$ cat src/rtl/scan_mem_reg_bridge.sv
// rtl/scan_mem_reg_bridge.sv - scan port bridge to lane-packed SRAM and control/status registers
// Optional SRAM wait timeout is compiled in when SCAN_TIMEOUT_EN is defined.
module scan_mem_reg_bridge #(
    parameter int SCAN_W   = 32,
    parameter int SRAM_W   = 128,
    parameter int ADDR_W   = 11,
    parameter int NUM_REGS = 4,
    parameter int TIMEOUT  = 15,
    localparam int LANES   = SRAM_W / SCAN_W,
    localparam int LB      = $clog2(LANES),
    localparam int SA_W    = ADDR_W - 1 - LB,
    localparam int RI_W    = $clog2(NUM_REGS + 1)
) (
    input  logic                       clk,
    input  logic                       rst,
    input  logic                       scan_ren,
    input  logic                       scan_wen,
    input  logic [ADDR_W-1:0]          scan_addr,
    input  logic [SCAN_W-1:0]          scan_wdata,
    output logic [SCAN_W-1:0]          scan_rdata,
    output logic                       scan_ready,
    output logic                       scan_err,
    output logic                       scan_busy,
    output logic                       sram_ren,
    output logic                       sram_wen,
    output logic [SA_W-1:0]            sram_addr,
    output logic [SRAM_W-1:0]          sram_wdata,
    output logic [SRAM_W-1:0]          sram_bweb,
    input  logic [SRAM_W-1:0]          sram_rdata,
    input  logic                       sram_ready,
    output logic [NUM_REGS*SCAN_W-1:0] reg_q,
    input  logic [SCAN_W-1:0]          status_in
);

    localparam int LANE_W = (LB > 0) ? LB : 1;

    typedef enum logic [1:0] {IDLE, SRAM_REQ, SRAM_WAIT, RESP} state_t;
    state_t state, state_nxt;

    logic              accept, illegal, is_reg, tmo_hit;
    logic [RI_W-1:0]   reg_idx;
    logic [ADDR_W-2:0] mem_off;
    logic [SA_W-1:0]   req_word;
    logic [LANE_W-1:0] req_lane;

    logic              cap_wen;
    logic [LANE_W-1:0] cap_lane;
    logic [SA_W-1:0]   cap_word;
    logic [SCAN_W-1:0] cap_wdata;

    assign accept   = (state == IDLE) && (scan_ren || scan_wen);
    assign illegal  = scan_ren && scan_wen;
    assign is_reg   = scan_addr[ADDR_W-1];
    assign reg_idx  = scan_addr[RI_W-1:0];
    assign mem_off  = scan_addr[ADDR_W-2:0];
    assign req_word = SA_W'(mem_off >> LB);
    assign req_lane = LANE_W'(mem_off & (ADDR_W-1)'(LANES - 1));

    assign scan_ready = (state == RESP);
    assign scan_busy  = (state != IDLE);
    assign sram_ren   = (state == SRAM_REQ) && !cap_wen;
    assign sram_wen   = (state == SRAM_REQ) && cap_wen;
    assign sram_addr  = cap_word;

    always_ff @(posedge clk) begin
        if (rst) state <= IDLE;
        else     state <= state_nxt;
    end

    always_comb begin
        state_nxt = state;
        case (state)
            IDLE: begin
                if (accept) state_nxt = (illegal || is_reg) ? RESP : SRAM_REQ;
            end
            SRAM_REQ:  state_nxt = SRAM_WAIT;
            SRAM_WAIT: begin
                if (sram_ready || tmo_hit) state_nxt = RESP;
            end
            RESP:      state_nxt = IDLE;
            default:   state_nxt = IDLE;
        endcase
    end

    // Write data lands only in its lane; other lanes are masked off by bweb.
    always_comb begin
        sram_wdata = '0;
        sram_bweb  = '1;
        if (sram_wen) begin
            sram_wdata[cap_lane*SCAN_W +: SCAN_W] = cap_wdata;
            sram_bweb[cap_lane*SCAN_W +: SCAN_W]  = '0;
        end
    end

    always_ff @(posedge clk) begin
        if (rst) begin
            cap_wen    <= 1'b0;
            cap_lane   <= '0;
            cap_word   <= '0;
            cap_wdata  <= '0;
            reg_q      <= '0;
            scan_rdata <= '0;
            scan_err   <= 1'b0;
        end else begin
            if (accept) begin
                cap_wen   <= scan_wen;
                cap_lane  <= req_lane;
                cap_word  <= req_word;
                cap_wdata <= scan_wdata;
                // Register-space responses are resolved on the accept edge.
                if (illegal) begin
                    scan_rdata <= '0;
                    scan_err   <= 1'b1;
                end else if (is_reg) begin
                    scan_rdata <= '0;
                    scan_err   <= 1'b1;
                    if (scan_wen) begin
                        if (reg_idx < RI_W'(NUM_REGS)) begin
                            reg_q[reg_idx*SCAN_W +: SCAN_W] <= scan_wdata;
                            scan_err <= 1'b0;
                        end
                    end else if (reg_idx < RI_W'(NUM_REGS)) begin
                        scan_rdata <= reg_q[reg_idx*SCAN_W +: SCAN_W];
                        scan_err   <= 1'b0;
                    end else if (reg_idx == RI_W'(NUM_REGS)) begin
                        scan_rdata <= status_in;
                        scan_err   <= 1'b0;
                    end
                end
            end
            if (state == SRAM_WAIT) begin
                if (sram_ready) begin
                    scan_rdata <= cap_wen ? '0 : sram_rdata[cap_lane*SCAN_W +: SCAN_W];
                    scan_err   <= 1'b0;
                end else if (tmo_hit) begin
                    scan_rdata <= '0;
                    scan_err   <= 1'b1;
                end
            end
        end
    end

`ifdef SCAN_TIMEOUT_EN
    localparam int TW = $clog2(TIMEOUT + 1);
    logic [TW-1:0] tmo_cnt;

    assign tmo_hit = (state == SRAM_WAIT) && !sram_ready && (tmo_cnt == TW'(TIMEOUT - 1));

    always_ff @(posedge clk) begin
        if (rst || state != SRAM_WAIT) tmo_cnt <= '0;
        else                           tmo_cnt <= tmo_cnt + 1'b1;
    end
`else
    // Never times out; TIMEOUT is non-negative so this is constant false.
    assign tmo_hit = (TIMEOUT < 0);
`endif

endmodule

$ cat config.mk
export PLATFORM = ihp-sg13g2
export DESIGN_NAME = scan_mem_reg_bridge
export DESIGN_NICKNAME = d
export VERILOG_FILES = /design/src/rtl/scan_mem_reg_bridge.sv
export SDC_FILE = /design/constraint.sdc
export NUM_CORES = 1
export LEC_CHECK = 0
export BUFFER_PORTS_ARGS = -buffer_cell sg13g2_buf_1
export CAP_MARGIN = 20
export CORE_UTILIZATION = 45
export DETAILED_ROUTE_END_ITERATION = 6
export GPL_TIMING_DRIVEN = 0
export PLACE_DENSITY_LB_ADDON = 0.1
export SYNTH_ARGS = -nofsm -noshare
export SYNTH_HDL_FRONTEND = slang
export SYNTH_SLANG_ARGS = --single-unit
$ cat constraint.sdc
create_clock -name clk -period 2.95 [get_ports clk]
set_input_delay 0 -clock clk [delete_from_list [all_inputs] [get_ports clk]]
set_output_delay 0 -clock clk [all_outputs]
set_load 0.005 [all_outputs]
==> results.py, run 1 <==
metrics = {
    "floorplan": {
        "die_area_sq_um": 68900,
        "io-pin-count": 637,
        "die_y_um": 262,
        "tapCellCount": 0,
        "rows": 59,
        "core_area_sq_um": 50600,
        "fp.dieW_um": 262,
        "start_util_pct": 46.0,
    },
    "timing": {
        "setup_viol_count_final": 0,
        "fin_crit_sh_pct": 74.4,
        "hold_viol": 0,
        "fmax_ghz": 0.456,
        "slew_violations": 0,
        "skew_ns": 0.0143,
        "setup_tns_ns": 0,
        "rsz0062_at_grt": "no",
        "tightest_slew_ns": 0.391,
        "slew_headroom_pct": 84.4,
        "layout_min_cycle_time_ns": 2.19,
        "drv_fanout": 0,
    },
    "yosys": {
        "synth-seq-area-share_pct": 43.4,
        "yosysMostFrequentCell": "dfrbpq_1",
        "netlist_area_sq_um": 23300,
        "synth_ff_type": "dfrbpq_1",
        "syn_area_per_cell_sq_um": 16.3,
        "synth_common_cells": "206 x dfrbpq_1, 192 x buf_1, 139 x mux2_1, 129 x and2_1, 119 x a21oi_1",
        "ys_types": 32,
        "synth_cells": 1424,
        "synth_top_area_share_pct": 43.4,
        "synth-seq-cells": 206,
        "yosysWarnings": 1,
        "yosysTopAreaCell": "dfrbpq_1",
        "synth.area.top_cells": "dfrbpq_1 43%, mux2_1 11%, buf_1 6.0%",
    },
    "grt": {
        "use_metal2_pct": 37.2,
        "grt_usage_pct": 15.7,
        "grt_max_degree": 9,
        "grt_pass1_vias": 13900,
        "antenna_found_initial": 0,
        "grt_pass1_wl_mm": 120,
        "top_usage_layer": "Metal2",
        "grt_overflow": 0,
        "grt_util_metal3_pct": 26.3,
        "metal4_usage_pct": 0.357,
    },
    "pwr": {
        "p_per_area_nw_per_um2": 216,
        "vdd_drop_max_mv": 6.67,
        "p_leak_nw": 1310,
    },
    "finish": {
        "nNetsFinal": 2700,
        "fillers": 2638,
        "layout.cells.non_filler": 2493,
        "drive_gt1_share_pct": 4.37,
        "diodes": 0,
        "syn_to_final_growth_pct": 40.4,
    },
    "clock_network": {
        "cts_buffers": 31,
        "post-cts-setup-buffers": 0,
        "cts.sinks": 206,
        "cts_tree": "done",
        "cts_htree_levels": 2,
        "insertion_delay_ns": 0.31,
        "clock-root-buffer": "buf_8",
        "cts_max_path_buffers": 3,
        "clkSlewWorstSetupHoldPaths_ns": 0.03,
    },
    "worst_setup_path": {
        "critPathSlowestCell": "nand3b_1",
        "cp.required_ns": 2.95,
        "critPathBufInv": 10,
        "crit_path_start_kind": "flip-flop",
        "endpoint_kind": "output pin",
        "path_class": "reg2out",
        "path_cells": "buf_8, buf_1, nand3b_1, nor3_2, buf_2, buf_1, inv_1, buf_1, buf_1, buf_1, buf_1, buf_1",
        "cp_top_family": "buffers and inverters",
        "slowest_delay_ns": 0.26,
        "cp_data_arrival_time_ns": 2.19,
        "crit_top_cell": "buf_1",
        "path_max_fanout": 8,
    },
    "detailed_routing": {
        "dr.pass1.iters": 5,
        "drtAntennaViolNets": 0,
        "wire_per_inst_um": 34.9,
        "route.detailed.drc": 0,
        "wirelength_mm": 86.9,
        "viasPerCell": 5.57,
        "dr_total_vias": 13900,
        "drtIter0Drc": 919,
    },
    "placed_design": {
        "dpl.cell_count": 2403,
        "gp_congestion": 0.594,
        "numPortBuffers": 631,
        "place_hpwl_mm": 73.7,
    },
    "outcome": {
        "status": "finished clean",
    },
    "run": {
        "cap_violations": 0,
    },
    "hold_path": {
        "hp-class": "in2reg",
    },
}
-- through the flow --
stage	instance area, sq um	worst slack, ns	power (mW)	hold slack (ns)	util (%)
floorplan	24800	1.74	4.35	0.106	-
global placement	29300	1.51	4.62	0.170	58.0
detailed placement	30400	0.973	4.68	0.175	60.0
CTS	32700	0.683	7.05	0.000505	64.6
global route	32700	0.517	7.22	0.0153	64.6
finish	32700	0.756	7.07	0.0155	64.6
-- report_power, final --
group / internal, mW / switching, mW
logic: 0.335 / 0.436
clock network: 1.50 / 0.858
registers: 3.89 / 0.0477
-- worst min-delay path: stages --
cell and delay, ns:
buf_1 0.07, buf_4 0.08, nor3_1 0.08, nor3_1 0.05
-- state kept, by name, indices dropped and copies added, names as in the netlist --
signal / cells
reg_q: 128
cap_lane: 2
cap_wen: 1
sram_addr: 8
cap_wdata: 32
scan_rdata: 32
state: 2
scan_err: 1
-- timing repair --
action                                  in CTS  in global routing
hold endpoints to repair                   117                  0
hold buffers                                56                  0
gates resized for setup                      0                  0
endpoints found under the setup margin       0                  0
-- path summary, 6_finish.rpt --
kind,slack (ns),cells after the start,endpoint,startpoint
worst max-delay path,0.76,12,sram_bweb[15],state[1]
worst min-delay path,0.02,4,state[0],scan_ren
worst max register to register,0.95,13,reg_q[80],state[1]
worst min register to register,0.30,2,sram_addr[4],sram_addr[4]
-- per-layer routing --
layer   share of wire, %  wire, um
Metal2                50     43900
Metal3                46     40300
Metal4               3.0      2650
Metal5             0.069        60
-- layout by cell type (no fill, tap or decap), types with 56 or more instances in the layout --
cell           Yosys  final
dlygate4sd3_1      0     56
nand2_1          109    109
nand3_1          106    106
a21oi_1          119    119
dfrbpq_1         206    206
and2_1           129    129
o21ai_1           86     86
mux2_1           139    139
tiehi              1    206
buf_1            192    966
nor2b_1          109    109
-- area by class of cell --
type / count / area (sq um) / area share (%)
plain buffers: 262 / 2270 / 6.95
clock inverters: 1 / 7.26 / 0.0222
inverters: 9 / 50.8 / 0.155
multi-input cells: 946 / 10900 / 33.2
flip-flops and latches: 206 / 10100 / 30.9
repair buffers: 830 / 6530 / 20.0
tie cells: 206 / 1500 / 4.57
clock buffers: 33 / 1390 / 4.25
-- cells by family after synthesis --
kind of cell / count (synthesis) / synth area share [%]
flops: 206 / 43.4
other cells: 1 / 0.0312
buf+inv: 271 / 9.98
compound gates: 272 / 11.5
mux: 171 / 16.1
simple gates: 503 / 19.1
Power figures use the tool's default switching activity.
==> run 2, diff against run 1 <==
==> constraint.sdc (replaced) <==
create_clock -name clk -period 1.79 [get_ports clk]
set_input_delay 0 -clock clk [delete_from_list [all_inputs] [get_ports clk]]
set_output_delay 0 -clock clk [all_outputs]
set_load 0.005 [all_outputs]
==> run 2 against run 1 <==
  * Via count about the same
  * First-iteration DRC count increased by 0.22%
  * Global-route usage increased by 0.091 points
  * Combinational power increased by 67%
  * Total power increased by 65%
  * Critical path type is now reg2reg
==> results.py, run 2 (same netlist as run 1, synthesis figures left out) <==
metrics = {
    "grt": {
        "grt_overflow": 0,
        "antenna_found_initial": 0,
        "grt_usage_pct": 15.8,
        "grt_max_degree": 9,
        "grt_pass1_vias": 13900,
        "grt_pass1_wl_mm": 120,
    },
    "floorplan": {
        "die_area_sq_um": 68900,
        "tapCellCount": 0,
        "rows": 59,
        "core_area_sq_um": 50600,
        "start_util_pct": 46.0,
        "die_y_um": 262,
        "fp.dieW_um": 262,
        "io-pin-count": 637,
    },
    "detailed_routing": {
        "wl_metal4_mm": 2.83,
        "metal2_length_mm": 44.5,
        "dr_total_vias": 13900,
        "drtAntennaViolNets": 0,
        "route.detailed.drc": 0,
        "drtIter0Drc": 921,
        "wirelength_mm": 87.7,
        "dr.pass1.iters": 4,
        "wire_per_inst_um": 35.1,
        "viasPerCell": 5.55,
        "wl_metal3_mm": 40.4,
    },
    "clock_network": {
        "cts_buffers": 31,
        "cts_tree": "done",
        "cts_max_path_buffers": 3,
        "insertion_delay_ns": 0.31,
        "clkSlewWorstSetupHoldPaths_ns": 0.03,
        "cts_htree_levels": 2,
        "cts.sinks": 206,
        "clock-root-buffer": "buf_8",
    },
    "worst_setup_path": {
        "slowest_delay_ns": 0.18,
        "reg2reg_depth": 12,
        "worstReg2RegEnd": "reg_q[22]",
        "cp_top_family": "buffers and inverters",
        "cp.depth": 12,
        "critPathBufInv": 8,
        "path_class": "reg2reg",
        "path_cells": "buf_8, buf_8, nor2_2, buf_8, buf_2, nand4_1, buf_2, buf_1, buf_2, buf_1, o21ai_1, a21oi_1",
        "cp.required_ns": 1.96,
        "crit_start": "state[1]",
        "crit_path_start_kind": "flip-flop",
        "cp_data_arrival_time_ns": 1.88,
        "critPathSlowestCell": "dfrbpq_1",
        "endpoint_kind": "flip-flop",
        "r2r-start": "state[1]",
        "reg2reg_setup_slack_ns": 0.08,
        "path_max_fanout": 8,
    },
    "finish": {
        "reg_top3": "reg_q: 128 flops, cap_wdata: 32 flops, scan_rdata: 32 flops",
        "syn_to_final_growth_pct": 42.4,
        "layout_common_cells": "923 x buf_1, 206 x dfrbpq_1, 206 x tiehi, 139 x mux2_1, 129 x and2_1",
        "fillers": 2610,
        "design_area_sq_um": 33100,
        "drive_gt1_share_pct": 6.63,
        "nNetsFinal": 2709,
        "final_common_cell": "buf_1",
        "diodes": 0,
        "largest_reg_flops": 128,
        "largest-register": "reg_q",
    },
    "timing": {
        "layout_min_cycle_time_ns": 1.71,
        "slew_violations": 0,
        "tightest_slew_ns": 0.374,
        "fin_crit_sh_pct": 95.4,
        "slew_headroom_pct": 85.1,
        "hold_viol": 0,
        "fmax_ghz": 0.586,
        "drv_fanout": 0,
        "setup_viol_count_final": 0,
        "skew_ns": 0.0159,
    },
    "placed_design": {
        "place_hpwl_mm": 73.7,
        "place_area_sq_um": 30400,
        "numPortBuffers": 631,
        "gp_congestion": 0.594,
    },
    "outcome": {
        "status": "finished clean",
    },
    "pwr": {
        "vdd_drop_max_mv": 11.7,
        "p_leak_nw": 1300,
        "p_per_area_nw_per_um2": 352,
        "total_power_mw": 11.7,
    },
    "run": {
        "cap_violations": 0,
    },
    "hold_path": {
        "hp-class": "in2reg",
        "worstHoldStart": "scan_wdata[15]",
        "min_to": "reg_q[79]",
        "min_path_cells": 3,
    },
}
[run 2: where the power goes]
group	switching [mW]	internal [mW]	total (mW)
Sequential	0.0792	6.41	6.49
Combinational	0.723	0.566	1.29
Clock	1.42	2.47	3.89
[run 2: worst max-delay path by stage]
stage / slack [ns] / to
after detailed placement: -0.19 / reg_q[11]
after global placement: 0.35 / sram_bweb[104]
after floorplan: 0.58 / reg_q[104]
after CTS: -0.006 / sram_bweb[44]
after global routing: -0.005 / sram_bweb[11]
final: 0.08 / reg_q[22]
[run 2: timing repair]
item | in CTS | in global routing
endpoints found under the setup margin | 317 | 294
setup buffers | 7 | 3
pin swaps | 2 | 2
endpoints found under the hold margin | 117 | 0
gates resized for setup | 46 | 42
hold buffers | 56 | 0
[run 2: through the flow]
step                setup TNS, ns  cells  worst slack (ns)  util (%)  hold slack (ns)
floorplan                       0   1629             0.583         -            0.106
global placement                0   2260             0.353      58.0            0.170
detailed placement         -12.97   2403            -0.187      60.0            0.175
CTS                      -0.00591   2499          -0.00591      65.1         0.000505
global route             -0.00547   2502          -0.00541      65.5           0.0153
finish                          0   2502            0.0823      65.5          0.00423
[run 2: tightest hold or removal path: stages]
cell and delay [ns]:
buf_1 0.14, nand3_1 0.07, a21oi_1 0.06
[run 2: per-layer routing]
metal	global-route usage, %	share of wire (%)
Metal2	37.3	51
Metal3	26.5	46
Metal4	0.513	3.2
Metal5	0	0.030
[run 2: cell type report]
class	instances	area (sq um)	area share [%]
multi-input combinational	946	10900	32.7
sequential	206	10100	30.4
timing repair buffer	839	6940	20.9
buffer	262	2300	6.94
tie	206	1500	4.51
clock buffer	33	1390	4.19
inverter	9	70.8	0.213
clock inverter	1	7.26	0.0219
==> run 3, diff against run 2 <==
--- a/config.mk
+++ b/config.mk
@@ -5,6 +5,7 @@
 export SDC_FILE = /design/constraint.sdc
 export NUM_CORES = 1
 export LEC_CHECK = 0
+export ABC_AREA = 1
 export BUFFER_PORTS_ARGS = -buffer_cell sg13g2_buf_1
 export CAP_MARGIN = 20
 export CORE_UTILIZATION = 45
==> constraint.sdc (replaced) <==
create_clock -name clk -period 1.79 [get_ports clk]
set_input_delay 0.0895 -clock clk [delete_from_list [all_inputs] [get_ports clk]]
set_output_delay 0.0895 -clock clk [all_outputs]
set_load 0.005 [all_outputs]
==> run 3 against run 2 <==
  * Sequential share of layout area rose by 1.3 points
  * Synthesized area down 2.3%
  * Critical path depth grew 1
  * Largest power group unchanged
  * Fmax about the same
  * Final area fell by 4.0%
  * Critical path type unchanged
  * Critical endpoint unchanged
  * Global-route usage rose by 0.63 points
  * Register-to-register slack hardly changed
  * Total power rose by 0.98%
  * Combinational power increased by 5%
  * Cell count rose by 13%
  * Setup slack better by 0.0013 ns
==> results.py, run 3 <==
metrics = {
    "floorplan": {
        "io-pin-count": 637,
        "die_y_um": 260,
        "fp.dieW_um": 260,
        "start_util_pct": 45.5,
        "tapCellCount": 0,
        "core_area_sq_um": 50000,
        "die_area_sq_um": 67500,
        "rows": 59,
    },
    "clock_network": {
        "cts_max_path_buffers": 3,
        "cts_tree": "done",
        "cts_htree_levels": 2,
        "cts.sinks": 206,
        "insertion_delay_ns": 0.32,
        "cts_buffers": 31,
        "clock-root-buffer": "buf_8",
        "clkSlewWorstSetupHoldPaths_ns": 0.03,
    },
    "yosys": {
        "yosysTopAreaCell": "dfrbpq_1",
        "synth_top_area_share_pct": 44.4,
        "yosysWarnings": 1,
        "ys_types": 21,
        "yosysMostFrequentCell": "nand2_1",
        "syn_area_per_cell_sq_um": 12.7,
        "synth_ff_type": "dfrbpq_1",
        "synth_cells": 1797,
        "synth-seq-area-share_pct": 44.4,
        "netlist_area_sq_um": 22800,
        "synth.area.top_cells": "dfrbpq_1 44%, nand2_1 14%, a21oi_1 8.1%",
        "synth-seq-cells": 206,
        "synth_common_cells": "450 x nand2_1, 206 x buf_1, 206 x dfrbpq_1, 204 x a21oi_1",
    },
    "placed_design": {
        "gp_congestion": 0.646,
        "numPortBuffers": 633,
        "place_area_sq_um": 29900,
        "place_hpwl_mm": 73.7,
        "dpl.cell_count": 2784,
    },
    "worst_setup_path": {
        "r2r-start": "state[1]",
        "reg2reg_setup_slack_ns": 0.08,
        "path_max_fanout": 8,
        "cp.required_ns": 1.96,
        "worstReg2RegEnd": "reg_q[22]",
        "endpoint_kind": "flip-flop",
        "cp_data_arrival_time_ns": 1.88,
        "critPathSlowestCell": "buf_1",
        "cp.depth": 13,
        "path_cells": "buf_8, nor2_2, inv_2, nor2_2, nand4_1, buf_4, inv_2, nand2_1, buf_4, buf_1, buf_2, buf_1, a21oi_1",
        "cp_top_family": "buffers and inverters",
        "path_class": "reg2reg",
        "crit_path_start_kind": "flip-flop",
        "reg2reg_depth": 13,
        "critPathBufInv": 8,
        "slowest_delay_ns": 0.20,
    },
    "detailed_routing": {
        "wirelength_mm": 87.4,
        "viasPerCell": 5.46,
        "route.detailed.drc": 0,
        "drtIter0Drc": 1117,
        "drtAntennaViolNets": 0,
        "dr_total_vias": 15500,
        "wire_per_inst_um": 30.8,
        "dr.pass1.iters": 5,
    },
    "run": {
        "cap_violations": 0,
    },
    "grt": {
        "grt_overflow": 0,
        "grt_usage_pct": 16.4,
        "grt_pass1_vias": 15000,
        "antenna_found_initial": 0,
        "grt_max_degree": 9,
        "grt_pass1_wl_mm": 124,
    },
    "outcome": {
        "status": "finished clean",
    },
    "finish": {
        "largest_reg_flops": 128,
        "layout.cells.non_filler": 2838,
        "drive_gt1_share_pct": 5.60,
        "diodes": 0,
        "syn_to_final_growth_pct": 39.8,
        "layout_common_cells": "937 x buf_1, 446 x nand2_1, 206 x tiehi, 205 x dfrbpq_1, 204 x a21oi_1",
        "nNetsFinal": 3045,
        "reg_top3": "reg_q: 128 flops, cap_wdata: 32 flops, scan_rdata: 32 flops",
        "final_common_cell": "buf_1",
        "design_area_sq_um": 31800,
        "largest-register": "reg_q",
    },
    "timing": {
        "fin_crit_sh_pct": 95.3,
        "skew_ns": 0.0111,
        "slew_violations": 0,
        "slew_headroom_pct": 87.6,
        "hold_viol": 0,
        "fmax_ghz": 0.586,
        "layout_min_cycle_time_ns": 1.71,
        "setup_viol_count_final": 0,
        "drv_fanout": 0,
        "tightest_slew_ns": 0.312,
    },
    "hold_path": {
        "hp-class": "in2reg",
        "worstHoldStart": "scan_addr[8]",
        "min_to": "sram_addr[6]",
        "min_path_cells": 3,
    },
    "pwr": {
        "p_leak_nw": 1270,
        "p_per_area_nw_per_um2": 370,
        "total_power_mw": 11.8,
        "vdd_drop_max_mv": 24.1,
    },
}
## run 3: cell count changes after synthesis, sizes merged, moves of 11 or more
cell,previous run,this run
and2,129,0
a21oi,119,204
nor2b,109,1
a21o,22,11
nand2,109,450
mux4,32,0
nand2b,13,0
o21ai,86,192
nor2,9,162
inv,9,198
nand3,106,14
a22oi,33,86
a221oi,12,0
mux2,139,0
## run 3: what timing repair did
action / CTS / global route
endpoints found under the hold margin: 10 / 0
gates resized for setup: 31 / 43
setup buffers: 10 / 5
hold buffers: 10 / 0
cloned: 0 / 0
pin swaps: 3 / 2
setup endpoints to repair: 331 / 248
## run 3: metal layers
| metal | wire, um | GRT usage (%) |
|---|---|---|
| Metal2 | 41100 | 39.0 |
| Metal3 | 40400 | 26.9 |
| Metal4 | 5560 | 0.979 |
| Metal5 | 360 | 0.127 |
## run 3: worst register-to-register path, stage delays in order (launching register included)
cell      delay (ns)
dfrbpq_1        0.18
buf_8           0.08
nor2_2          0.09
inv_2           0.07
nor2_2          0.09
nand4_1         0.12
buf_4           0.12
inv_2           0.04
nand2_1         0.05
buf_4           0.09
buf_1           0.17
buf_2           0.14
buf_1           0.20
a21oi_1         0.13
## run 3: how the worst max path moves through the flow
| stage | from | to | slack (ns) |
|---|---|---|---|
| after global placement | cap_lane[0] | sram_wdata[61] | -0.03 |
| after detailed placement | state[0] | sram_bweb[4] | -0.40 |
| after global routing | state[1] | sram_wdata[94] | -0.01 |
| after floorplan | state[1] | reg_q[68] | 0.65 |
| after CTS | state[0] | sram_bweb[45] | 0.00009 |
| final | state[1] | reg_q[22] | 0.08 |
## run 3: cell type report
cell class | count | area, sq um
Fill cell | 2842 | 18200
Sequential cell | 206 | 10100
Multi-Input combinational cell | 1140 | 9480
Timing Repair Buffer | 803 | 6120
Buffer | 251 | 2140
Tie cell | 206 | 1500
Clock buffer | 33 | 1390
Inverter | 198 | 1090
Clock inverter | 1 | 7.26
## run 3: power breakdown
part / internal [mW] / total [mW] / switching [mW]
Combinational: 0.437 / 1.36 / 0.922
Sequential: 6.48 / 6.54 / 0.0569
Clock: 2.47 / 3.89 / 1.43
Total: 9.38 / 11.8 / 2.40
## run 3: cells by family after synthesis
group                  after synthesis  synth area share [%]
DFF                                206                  44.4
other                                1                0.0319
AOI/OAI and AO/OA                  493                  20.5
and+or+nand+nor                    647                  21.1
buffers and inverters              450                  14.0
## run 3: per-stage QoR
step	setup WS (ns)	util (%)	hold WS [ns]	TNS [ns]
after floorplan	0.646	-	0.189	0
after detailed placement	-0.395	59.8	0.278	-18.69
after CTS	0.0000935	63.3	0.00127	0
after global routing	-0.0126	63.6	0.00137	-0.0126
after global placement	-0.0270	57.7	0.276	-0.356
final	0.0836	63.6	0.0214	0
